--- src/rtl/fetch_pkg.sv ---
// Shared types and constants for the instruction-fetch front end.
package fetch_pkg;

  typedef enum logic [1:0] {
    FETCH = 2'd0,
    WAIT  = 2'd1,
    KILL  = 2'd2,
    HOLD  = 2'd3
  } fetch_state_t;

  localparam int unsigned INST_BYTES = 4;
  localparam logic [31:0] DEF_RESET_PC = 32'h0000_0000;

endpackage

--- src/rtl/fetch_queue.sv ---
// Small FIFO of fetched {pc, instruction} pairs feeding decode.
// Flush empties it in one cycle; head is read from the storage registers.
module fetch_queue #(
  parameter int unsigned LEN   = 32,
  parameter int unsigned DEPTH = 4,
  localparam int unsigned AW   = $clog2(DEPTH),
  localparam int unsigned CW   = $clog2(DEPTH) + 1
) (
  input  logic           clk,
  input  logic           rst_n,
  input  logic           push,
  input  logic [LEN-1:0] push_pc,
  input  logic [31:0]    push_data,
  input  logic           pop,
  input  logic           flush,
  output logic [LEN-1:0] head_pc,
  output logic [31:0]    head_data,
  output logic [CW-1:0]  count,
  output logic           empty,
  output logic           full
);

  logic [LEN-1:0] pc_q   [DEPTH];
  logic [31:0]    data_q [DEPTH];
  logic [AW-1:0]  wr_ptr;
  logic [AW-1:0]  rd_ptr;
  logic           do_push;
  logic           do_pop;

  assign empty   = (count == '0);
  assign full    = (count == CW'(DEPTH));
  assign do_pop  = pop & ~empty;
  assign do_push = push & (~full | do_pop);

  assign head_pc   = pc_q[rd_ptr];
  assign head_data = data_q[rd_ptr];

  always_ff @(posedge clk or negedge rst_n) begin
    if (!rst_n) begin
      wr_ptr <= '0;
      rd_ptr <= '0;
      count  <= '0;
      for (int i = 0; i < DEPTH; i++) begin
        pc_q[i]   <= '0;
        data_q[i] <= '0;
      end
    end else if (flush) begin
      wr_ptr <= '0;
      rd_ptr <= '0;
      count  <= '0;
    end else begin
      if (do_push) begin
        pc_q[wr_ptr]   <= push_pc;
        data_q[wr_ptr] <= push_data;
        wr_ptr         <= wr_ptr + AW'(1);
      end
      if (do_pop) begin
        rd_ptr <= rd_ptr + AW'(1);
      end
      unique case ({do_push, do_pop})
        2'b10:   count <= count + CW'(1);
        2'b01:   count <= count - CW'(1);
        default: count <= count;
      endcase
    end
  end

endmodule

--- src/rtl/fetch_ctrl.sv ---
// Fetch sequencer: owns the fetch PC, issues one request at a time,
// buffers responses for decode and handles redirects/flushes.
module fetch_ctrl
  import fetch_pkg::*;
#(
  parameter int unsigned    LEN      = 32,
  parameter int unsigned    QDEPTH   = 4,
  parameter logic [LEN-1:0] RESET_PC = LEN'(DEF_RESET_PC)
) (
  input  logic           clk,
  input  logic           rst_n,
  input  logic           rdy_in,
  output logic           mem_req_valid,
  output logic [LEN-1:0] mem_req_addr,
  input  logic           mem_req_ready,
  input  logic           mem_resp_valid,
  input  logic [31:0]    mem_resp_data,
  input  logic           redirect_valid,
  input  logic [LEN-1:0] redirect_pc,
  output logic           inst_valid,
  output logic [31:0]    inst_data,
  output logic [LEN-1:0] inst_pc,
  input  logic           inst_ready,
  output logic           busy
);

  localparam int unsigned CW = $clog2(QDEPTH) + 1;

  fetch_state_t   state;
  fetch_state_t   state_n;
  logic [LEN-1:0] fetch_pc;
  logic [LEN-1:0] fetch_pc_n;
  logic [LEN-1:0] pending_pc;
  logic [LEN-1:0] pending_pc_n;

  logic           redir;
  logic           req_fire;
  logic           resp_acc;
  logic           pop;
  logic           push;
  logic           flush;
  logic           outstanding;
  logic [CW-1:0]  count;
  logic           empty;
  logic           full;
  logic           unused_ok;

  assign outstanding   = (state == WAIT) | (state == KILL);
  assign mem_req_valid = (state == FETCH);
  assign mem_req_addr  = fetch_pc;
  assign busy          = outstanding;
  assign inst_valid    = ~empty;

  assign redir    = redirect_valid & rdy_in;
  assign req_fire = mem_req_valid & mem_req_ready & rdy_in;
  assign resp_acc = mem_resp_valid & rdy_in;
  // A redirect kills any same-cycle pop along with the queue contents
  assign pop      = inst_valid & inst_ready & rdy_in & ~redirect_valid;
  assign push     = (state == WAIT) & resp_acc & ~redirect_valid;
  assign flush    = redir;

  assign unused_ok = ^{redirect_pc[1:0], full};

  always_comb begin
    state_n      = state;
    fetch_pc_n   = fetch_pc;
    pending_pc_n = pending_pc;
    if (redir) begin
      fetch_pc_n = {redirect_pc[LEN-1:2], 2'b00};
      if (req_fire) begin
        state_n = KILL;
      end else if (outstanding & ~resp_acc) begin
        state_n = KILL;
      end else begin
        state_n = FETCH;
      end
    end else if (rdy_in) begin
      unique case (state)
        FETCH: begin
          if (req_fire) begin
            pending_pc_n = fetch_pc;
            fetch_pc_n   = fetch_pc + LEN'(INST_BYTES);
            state_n      = WAIT;
          end
        end
        WAIT: begin
          if (resp_acc) begin
            if (pop | (count + CW'(1) < CW'(QDEPTH))) begin
              state_n = FETCH;
            end else begin
              state_n = HOLD;
            end
          end
        end
        KILL: begin
          if (resp_acc) begin
            state_n = FETCH;
          end
        end
        HOLD: begin
          if (pop) begin
            state_n = FETCH;
          end
        end
        default: state_n = FETCH;
      endcase
    end
  end

  always_ff @(posedge clk or negedge rst_n) begin
    if (!rst_n) begin
      state      <= FETCH;
      fetch_pc   <= RESET_PC;
      pending_pc <= '0;
    end else begin
      state      <= state_n;
      fetch_pc   <= fetch_pc_n;
      pending_pc <= pending_pc_n;
    end
  end

  fetch_queue #(
    .LEN   (LEN),
    .DEPTH (QDEPTH)
  ) u_queue (
    .clk       (clk),
    .rst_n     (rst_n),
    .push      (push),
    .push_pc   (pending_pc),
    .push_data (mem_resp_data),
    .pop       (pop),
    .flush     (flush),
    .head_pc   (inst_pc),
    .head_data (inst_data),
    .count     (count),
    .empty     (empty),
    .full      (full)
  );

endmodule

--- config.mk ---
export PLATFORM = asap7
export DESIGN_NAME = fetch_ctrl
export DESIGN_NICKNAME = d
export VERILOG_FILES = /design/src/rtl/fetch_pkg.sv /design/src/rtl/fetch_queue.sv /design/src/rtl/fetch_ctrl.sv
export SDC_FILE = /design/constraint.sdc
export NUM_CORES = 1
export LEC_CHECK = 0
export BUFFER_PORTS_ARGS = -buffer_cell BUFx4_ASAP7_75t_R
export CAP_MARGIN = 10
export CORE_AREA = 1 1 30.4 30.6
export CORNER = TC
export DETAILED_ROUTE_END_ITERATION = 10
export DIE_AREA = 0 0 31.4 31.6
export SLEW_MARGIN = 40
export SYNTH_ARGS = -nofsm -noshare
export SYNTH_HDL_FRONTEND = slang
export SYNTH_SLANG_ARGS = --single-unit
--- constraint.sdc ---
# times in ps, capacitances in fF
create_clock -name clk -period 300 [get_ports clk]
set_input_delay 75 -clock clk [delete_from_list [all_inputs] [get_ports clk]]
set_output_delay 75 -clock clk [all_outputs]
set_load 0.5 [all_outputs]
==> out/qor.csv, run 1 <==
metric,value,unit
yosysWarningCount,1,
floorplan.initialDensity,27.7,%
rsz_0062_raised_after_global_routing,yes,
syn_inst,1682,
worst-path-buf-inv,4,
critical_path.startpoint_type,flip-flop,
slew_viol_final,0,
grt_pass1_wl,8890,µm
min_period_over_period,137,%
report.power.total,5.13,mW
place.port_buffers,163,
vias,18100,
detailed_router_iteration_count_before_antenna_repair,4,
tritoncts.num_buffers,21,
die_h,31.6,µm
detailed_place.area,283,µm²
synth.distinct_cells,36,
share_of_layout_cells_above_drive_strength_1,36.3,%
worstHoldEndpoint,mem_req_addr[9],
irDropWorstVdd,4370,µV
routedWlPerCell,2.48,µm
finalCriticalPeriod,412,ps
ys_async_rst_share,100,%
detail_route.wirelength,6460,µm
yosysTopAreaCell,DFFASRHQNx1_ASAP7_75t_R,
ys_seq_elements,317,
avgSynthCellArea,0.142,µm²
setup.worst_path.end_class,output pin,
hp-class,in2reg,
critical_path.reg2reg.startpoint,state[0],
gp_congestion,0.555,
drc,0,
htree_levels,1,
crit_chain,BUFx6f -> BUFx12f -> BUFx12f -> NAND2x2 -> OA211x2 -> AO21x1 -> BUFx4f,
setup_slack,-112,ps
drt_first_iter_violations,471,
syn_to_final_growth,31.7,%
p_per_area,16300,mW/mm²
report.final.hold_viol_count,0,
min_path_cells,3,
hold_worst_slack,6.38,ps
violations,negative setup slack,
numPlacedInstances,2441,
min-delay-start,redirect_pc[9],
die_x,31.4,µm
cp.required,225,ps
timing.critical_path.mode_cell,BUFx12f_ASAP7_75t_R,
max_incr_delay_on_cp,68,ps
dpl_worst_slack,-26.5,ps
tritoncts,built,
layout.cell_area.non_filler,315,µm²
reg2reg_to,u_queue.data_q[1],
die-area,992,µm²
final_cells,2601,
detail_route.vias_per_cell,6.97,
final_core_utilization,36.5,%
skew,9.98,ps
core_region_area,863,µm²
drv.max_cap_violation_count,0,
crit_slowest_cell,DFFASRHQNx1_ASAP7_75t_R,
critPathTopFamily,buffers and inverters,
report.final.setup_viol,194,
power.static_leakage,290,nW
fin_nets,2387,
dominantRegCellSynth,DFFASRHQNx1_ASAP7_75t_R,
number_of_clock_sinks,317,
pin_count,170,
worst-path-max-fanout,8,
clk_transition_reported_paths,17,ps
worst-r2r-cell-count,7,
worst_slew_pin_slew,125,ps
grt.total_usage,6.92,%
area_share_of_the_largest_cell_type_after_synthesis,50.2,%
clk-insertion-delay-late,95,ps
slew_headroom,61.0,%
overflow,0,
synthTopCellsByCount,"DFFASRHQNx1_ASAP7_75t_R (317), AO21x1_ASAP7_75t_R (279), NAND2x1_ASAP7_75t_R (169)",
grt_max_degree,64,
outcome,"complete, but fails checks",
rows,109,
critPathKind,reg2out,
critical_path_arrival,337,ps
antenna_cells,0,
synth.area.top_cells,"DFFASRHQNx1_ASAP7_75t_R (50%), AO21x1_ASAP7_75t_R (10%), NAND2x1_ASAP7_75t_R (6.2%)",
reg2reg_setup_slack,-17,ps
tns,-7357,ps
drt.antenna.violating_nets,0,
dpl.hpwl,4030,µm
clk_root_buffer_cell,BUFx8_ASAP7_75t_R,
maxClockFrequency,2.43,GHz
synth-seq-area-share,50.2,%
ctsLongestPathBuffers,3,
netlist_area,239,µm²
grt_pass1_vias,15900,
synthMostInstantiatedCell,DFFASRHQNx1_ASAP7_75t_R,
[how the worst max path moves through the flow]
stage	startpoint	end	slack, ps	cells past startpoint
4_1_cts	u_queue.rd_ptr[0]	inst_pc[7]	-114	6
5_1_grt	u_queue.rd_ptr[0]	inst_pc[24]	-126	7
2_1_floorplan	rdy_in	u_queue.pc_q[66]	-8	7
3_3_place_gp	rdy_in	u_queue.pc_q[18]	-24	8
3_5_place_dp	rdy_in	u_queue.pc_q[116]	-26	5
6_report	u_queue.rd_ptr[0]	inst_data[15]	-112	7
[state kept, by name, indices dropped and copies added (netlist names)]
name	count
u_queue.wr_ptr	2
mem_req_addr	30
pending_pc	30
u_queue.rd_ptr	2
u_queue.data_q	128
state	2
u_queue.pc_q	120
u_queue.count	3
[routing by layer]
layer / GRT usage (%) / wire length [µm]
M7: 0 / 0
M5: 1.39 / 175
M2: 16.7 / 2530
M6: 0 / 0
M3: 14.1 / 3150
M4: 1.47 / 605
[report_power, final]
group	switching (mW)	internal [mW]	total [mW]	leakage, nW
clock	0.476	0.520	0.996	12.2
sequential	0.252	1.49	1.74	57.3
combinational	0.993	1.40	2.39	220
total	1.72	3.41	5.13	290
[kinds of logic after synthesis]
group                  count (synthesis)  synth area share [%]
AND/OR/NAND/NOR                      534                  20.1
AO/OA/AOI/OAI                        520                  21.5
flip-flops                           317                  50.2
buffers and inverters                291                  6.99
XOR/XNOR                              18                  1.21
other                                  2                0.0365
[area by class of cell]
type,instances,area [µm²]
tie,321,14.0
multi-input combinational,1073,105
inverter,168,7.95
clock buffer,28,7.28
sequential,317,120
clock inverter,7,0.948
timing repair buffer,414,51.8
tap,273,7.96
fill,4018,548
[worst register-to-register path: stages, from the launching register on]
cell	delay [ps]
DFFASRHQNx1_ASAP7_75t_R	61
BUFx3_ASAP7_75t_R	28
BUFx6f_ASAP7_75t_R	20
OR4x1_ASAP7_75t_R	53
OR4x2_ASAP7_75t_R	69
BUFx6f_ASAP7_75t_R	31
BUFx12f_ASAP7_75t_R	17
AO21x1_ASAP7_75t_R	26
[placed cells by master (no fill, tap or decap), types with 74 or more instances in the layout]
| cell type | Yosys | final |
|---|---|---|
| DFFASRHQNx1_ASAP7_75t_R | 317 | 317 |
| TIEHIx1_ASAP7_75t_R | 1 | 317 |
| AO21x1_ASAP7_75t_R | 279 | 278 |
| NAND2x1_ASAP7_75t_R | 169 | 158 |
| INVx1_ASAP7_75t_R | 168 | 140 |
| BUFx4_ASAP7_75t_R | 0 | 132 |
| AND2x2_ASAP7_75t_R | 133 | 129 |
| BUFx3_ASAP7_75t_R | 10 | 123 |
| NOR2x1_ASAP7_75t_R | 133 | 118 |
| OA21x2_ASAP7_75t_R | 93 | 93 |
| OA211x2_ASAP7_75t_R | 74 | 74 |
[what timing repair did]
| action | CTS | global route |
|---|---|---|
| hold buffers | 3 | 1 |
| endpoints found under the hold margin | 18 | 1 |
| gates cloned | 0 | 41 |
| setup endpoints to repair | 121 | 304 |
| gates resized for setup | 63 | 226 |
| pin swaps | 13 | 33 |
| setup buffers | 32 | 51 |
Power figures use the tool's default switching activity.
==> inputs of run 2 (changes only) <==
--- a/config.mk
+++ b/config.mk
@@ -7,10 +7,10 @@
 export LEC_CHECK = 0
 export BUFFER_PORTS_ARGS = -buffer_cell BUFx4_ASAP7_75t_R
 export CAP_MARGIN = 10
-export CORE_AREA = 1 1 30.4 30.6
+export CORE_AREA = 3 3 32.4 32.6
 export CORNER = TC
 export DETAILED_ROUTE_END_ITERATION = 10
-export DIE_AREA = 0 0 31.4 31.6
+export DIE_AREA = 0 0 35.4 35.6
 export SLEW_MARGIN = 40
 export SYNTH_ARGS = -nofsm -noshare
 export SYNTH_HDL_FRONTEND = slang
==> run 2 against run 1 <==
Sequential cell count stayed put. First-iteration DRC count down 16%. Non-clock buffer count up 27. The flow still finishes with violations (negative setup slack). Wire length up 5.7%. Fmax increased by 0.66%. Register-to-register slack barely moved. Global-route usage down 1.1 points. Clock power is essentially flat. Count of clock-buffer cells in the layout decreased by 2. Highest routed layer is now M6. Sequential power is essentially flat.
==> out/qor.csv, run 2 (synthesis results as in run 1) <==
metric,value,unit,change
crit_chain,BUFx6f -> BUFx12f -> BUFx12f -> NAND2x1 -> OA211x2 -> AO21x1 -> BUFx4,,
power.clock.fraction,19.3,%,about the same
fin_nets,2413,,+1.1%
gp_congestion,0.560,,+0.90%
tns,-7089,ps,+268 ps
report.final.setup_viol,162,,-16%
slew_headroom,59.1,%,-2.0 points
share_of_layout_cells_above_drive_strength_1,36.7,%,+0.33 points
violations,negative setup slack,,
drt.antenna.violating_nets,0,,unchanged
rsz_0062_raised_after_global_routing,yes,,
setup_slack,-110,ps,+2.71 ps
worst_slew_pin_slew,131,ps,+6.27 ps
grt_pass1_wl,9380,µm,+5.5%
critical_path.reg2reg.startpoint,state[0],,
drc,0,,unchanged
dpl.hpwl,4510,µm,+12%
m4_wirelength,735,µm,+21%
regMostFlops,u_queue.data_q,,
p_per_area,16400,mW/mm²,+0.91%
critPathKind,reg2out,,
pin_count,170,,unchanged
critical_path.startpoint_type,flip-flop,,
vias,18100,,-0.34%
min_path_cells,3,,unchanged
hold_worst_slack,5.79,ps,-0.587 ps
worst-path-max-fanout,8,,unchanged
dr_wl_m3,3240,µm,+2.8%
detailed_router_iteration_count_before_antenna_repair,4,,unchanged
final_core_utilization,37.6,%,+1.0 points
drv.max_cap_violation_count,0,,unchanged
detail_route.wirelength.m2,2620,µm,+3.7%
critical_path_cell_count,7,,unchanged
report.final.hold_viol_count,0,,unchanged
slew_viol_final,0,,unchanged
syn_to_final_growth,34.4,%,
outcome,"complete, but fails checks",,
max_incr_delay_on_cp,60,ps,-9 ps
grt_max_degree,68,,+6.3%
setup.worst_path.end_class,output pin,,
seq_pwr_share,33.0,%,-1.0 points
power.static_leakage,304,nW,+4.8%
routedWlPerCell,2.60,µm,+4.7%
rows,108,,-0.92%
crit_slowest_cell,DFFASRHQNx1_ASAP7_75t_R,,
mostFrequentLayoutCells,"DFFASRHQNx1_ASAP7_75t_R (317), TIEHIx1_ASAP7_75t_R (317), AO21x1_ASAP7_75t_R (276)",,
floorplan.initialDensity,27.9,%,+0.21 points
timing.critical_path.mode_cell,BUFx12f_ASAP7_75t_R,,
p_int,3.49,mW,+2.2%
power.switching_fraction,34.0,%,+0.51 points
place.port_buffers,163,,unchanged
ctsLongestPathBuffers,3,,unchanged
critPathTopFamily,buffers and inverters,,
grt_pass1_vias,15800,,-0.98%
tritoncts,built,,
core_region_area,857,µm²,-0.73%
die-area,0.00126,mm²,+27%
detailed_place.area,284,µm²,+0.29%
fill_cells,3907,,-2.8%
top_signal_layer_used,M6,,
drt_first_iter_violations,397,,-16%
cp.required,225,ps,about the same
antenna_cells,0,,unchanged
power_frac_comb,47.7,%,+1.1 points
largestRegisters,"u_queue.data_q (128), u_queue.pc_q (120)",,
htree_levels,1,,unchanged
irDropWorstVdd,4510,µV,+3.2%
largest_register_ff_count,128,,unchanged
layout.cell_area.non_filler,322,µm²,+2.0%
die_h,35.6,µm,+13%
critical_path_arrival,335,ps,-3 ps
net-switching-power,1.80,mW,+4.5%
report.power.total,5.29,mW,+3.0%
finalCriticalPeriod,410,ps,-2.71 ps
overflow,0,,unchanged
min_period_over_period,137,%,-0.90 points
grt.total_usage,5.80,%,-1.1 points
detail_route.wirelength,6830,µm,+5.7%
timing.critical_path.from,u_queue.rd_ptr[0],,
maxClockFrequency,2.44,GHz,+0.66%
clk_root_buffer_cell,BUFx8_ASAP7_75t_R,,
hp-class,in2reg,,
clk_transition_reported_paths,18,ps,about the same
tritoncts.num_buffers,21,,unchanged
number_of_clock_sinks,317,,unchanged
min-delay-start,redirect_pc[9],,
skew,10.6,ps,+0.591 ps
worst-path-buf-inv,4,,unchanged
clk-insertion-delay-late,95,ps,about the same
worst-r2r-cell-count,8,,+1
die_x,35.4,µm,+13%
detail_route.vias_per_cell,6.88,,-1.3%
==> run 2: layer usage <==
layer	up-vias	global-route usage, %
M7	-	0
M6	0	0
M5	4	1.40
M4	157	1.92
M3	1072	11.5
M2	10300	13.4
M1	6514	-
==> run 2: area by class of cell <==
cell class / count / area [µm²] / area share (%)
clock inverters: 11 / 1.60 / 0.498
flip-flops and latches: 317 / 120 / 37.3
inverters: 168 / 7.87 / 2.45
well taps: 271 / 7.90 / 2.46
multi-input cells: 1072 / 107 / 33.3
tie cells: 321 / 14.0 / 4.36
repair buffers: 441 / 56.0 / 17.4
clock buffers: 26 / 7.16 / 2.22
==> run 2: what timing repair did <==
item	in CTS	in global routing
hold buffers	3	0
setup buffers	45	49
endpoints found under the hold margin	43	0
resized for setup	79	297
pin swaps	21	75
setup endpoints to repair	164	317
cloned	2	42
==> run 2: worst min-delay path: cells and delay by family <==
kind | cells | cell delay (ps)
AO/OA/AOI/OAI | 1 | 8
buffers and inverters | 1 | 22
AND/OR/NAND/NOR | 1 | 11
==> run 2: worst paths after layout <==
| path | endpoint | slack, ps |
|---|---|---|
| worst max-delay path | inst_data[29] | -110 |
| worst min-delay path | mem_req_addr[9] | 6 |
| worst max register to register | u_queue.data_q[118] | -19 |
| worst min register to register | u_queue.pc_q[51] | 58 |
| max in group asynchronous | pending_pc[13] | 152 |
| min in group asynchronous | mem_req_addr[16] | 13 |
==> run 2: stage by stage <==
step,std cells,setup slack [ps]
finish,2627,-110
CTS,2539,-114
detailed placement,2453,-31.8
floorplan,2001,-8.24
global route,2627,-121
global placement,2453,-31.6
==> run 2: power by group through the flow <==
stage	clock, mW	sequential [mW]	combinational, mW
detailed placement	0	1.77	2.09
CTS	1.04	1.74	2.23
finish	1.02	1.74	2.52
global placement	0	1.77	2.07
global route	1.08	1.76	2.65
floorplan	0	1.73	1.30
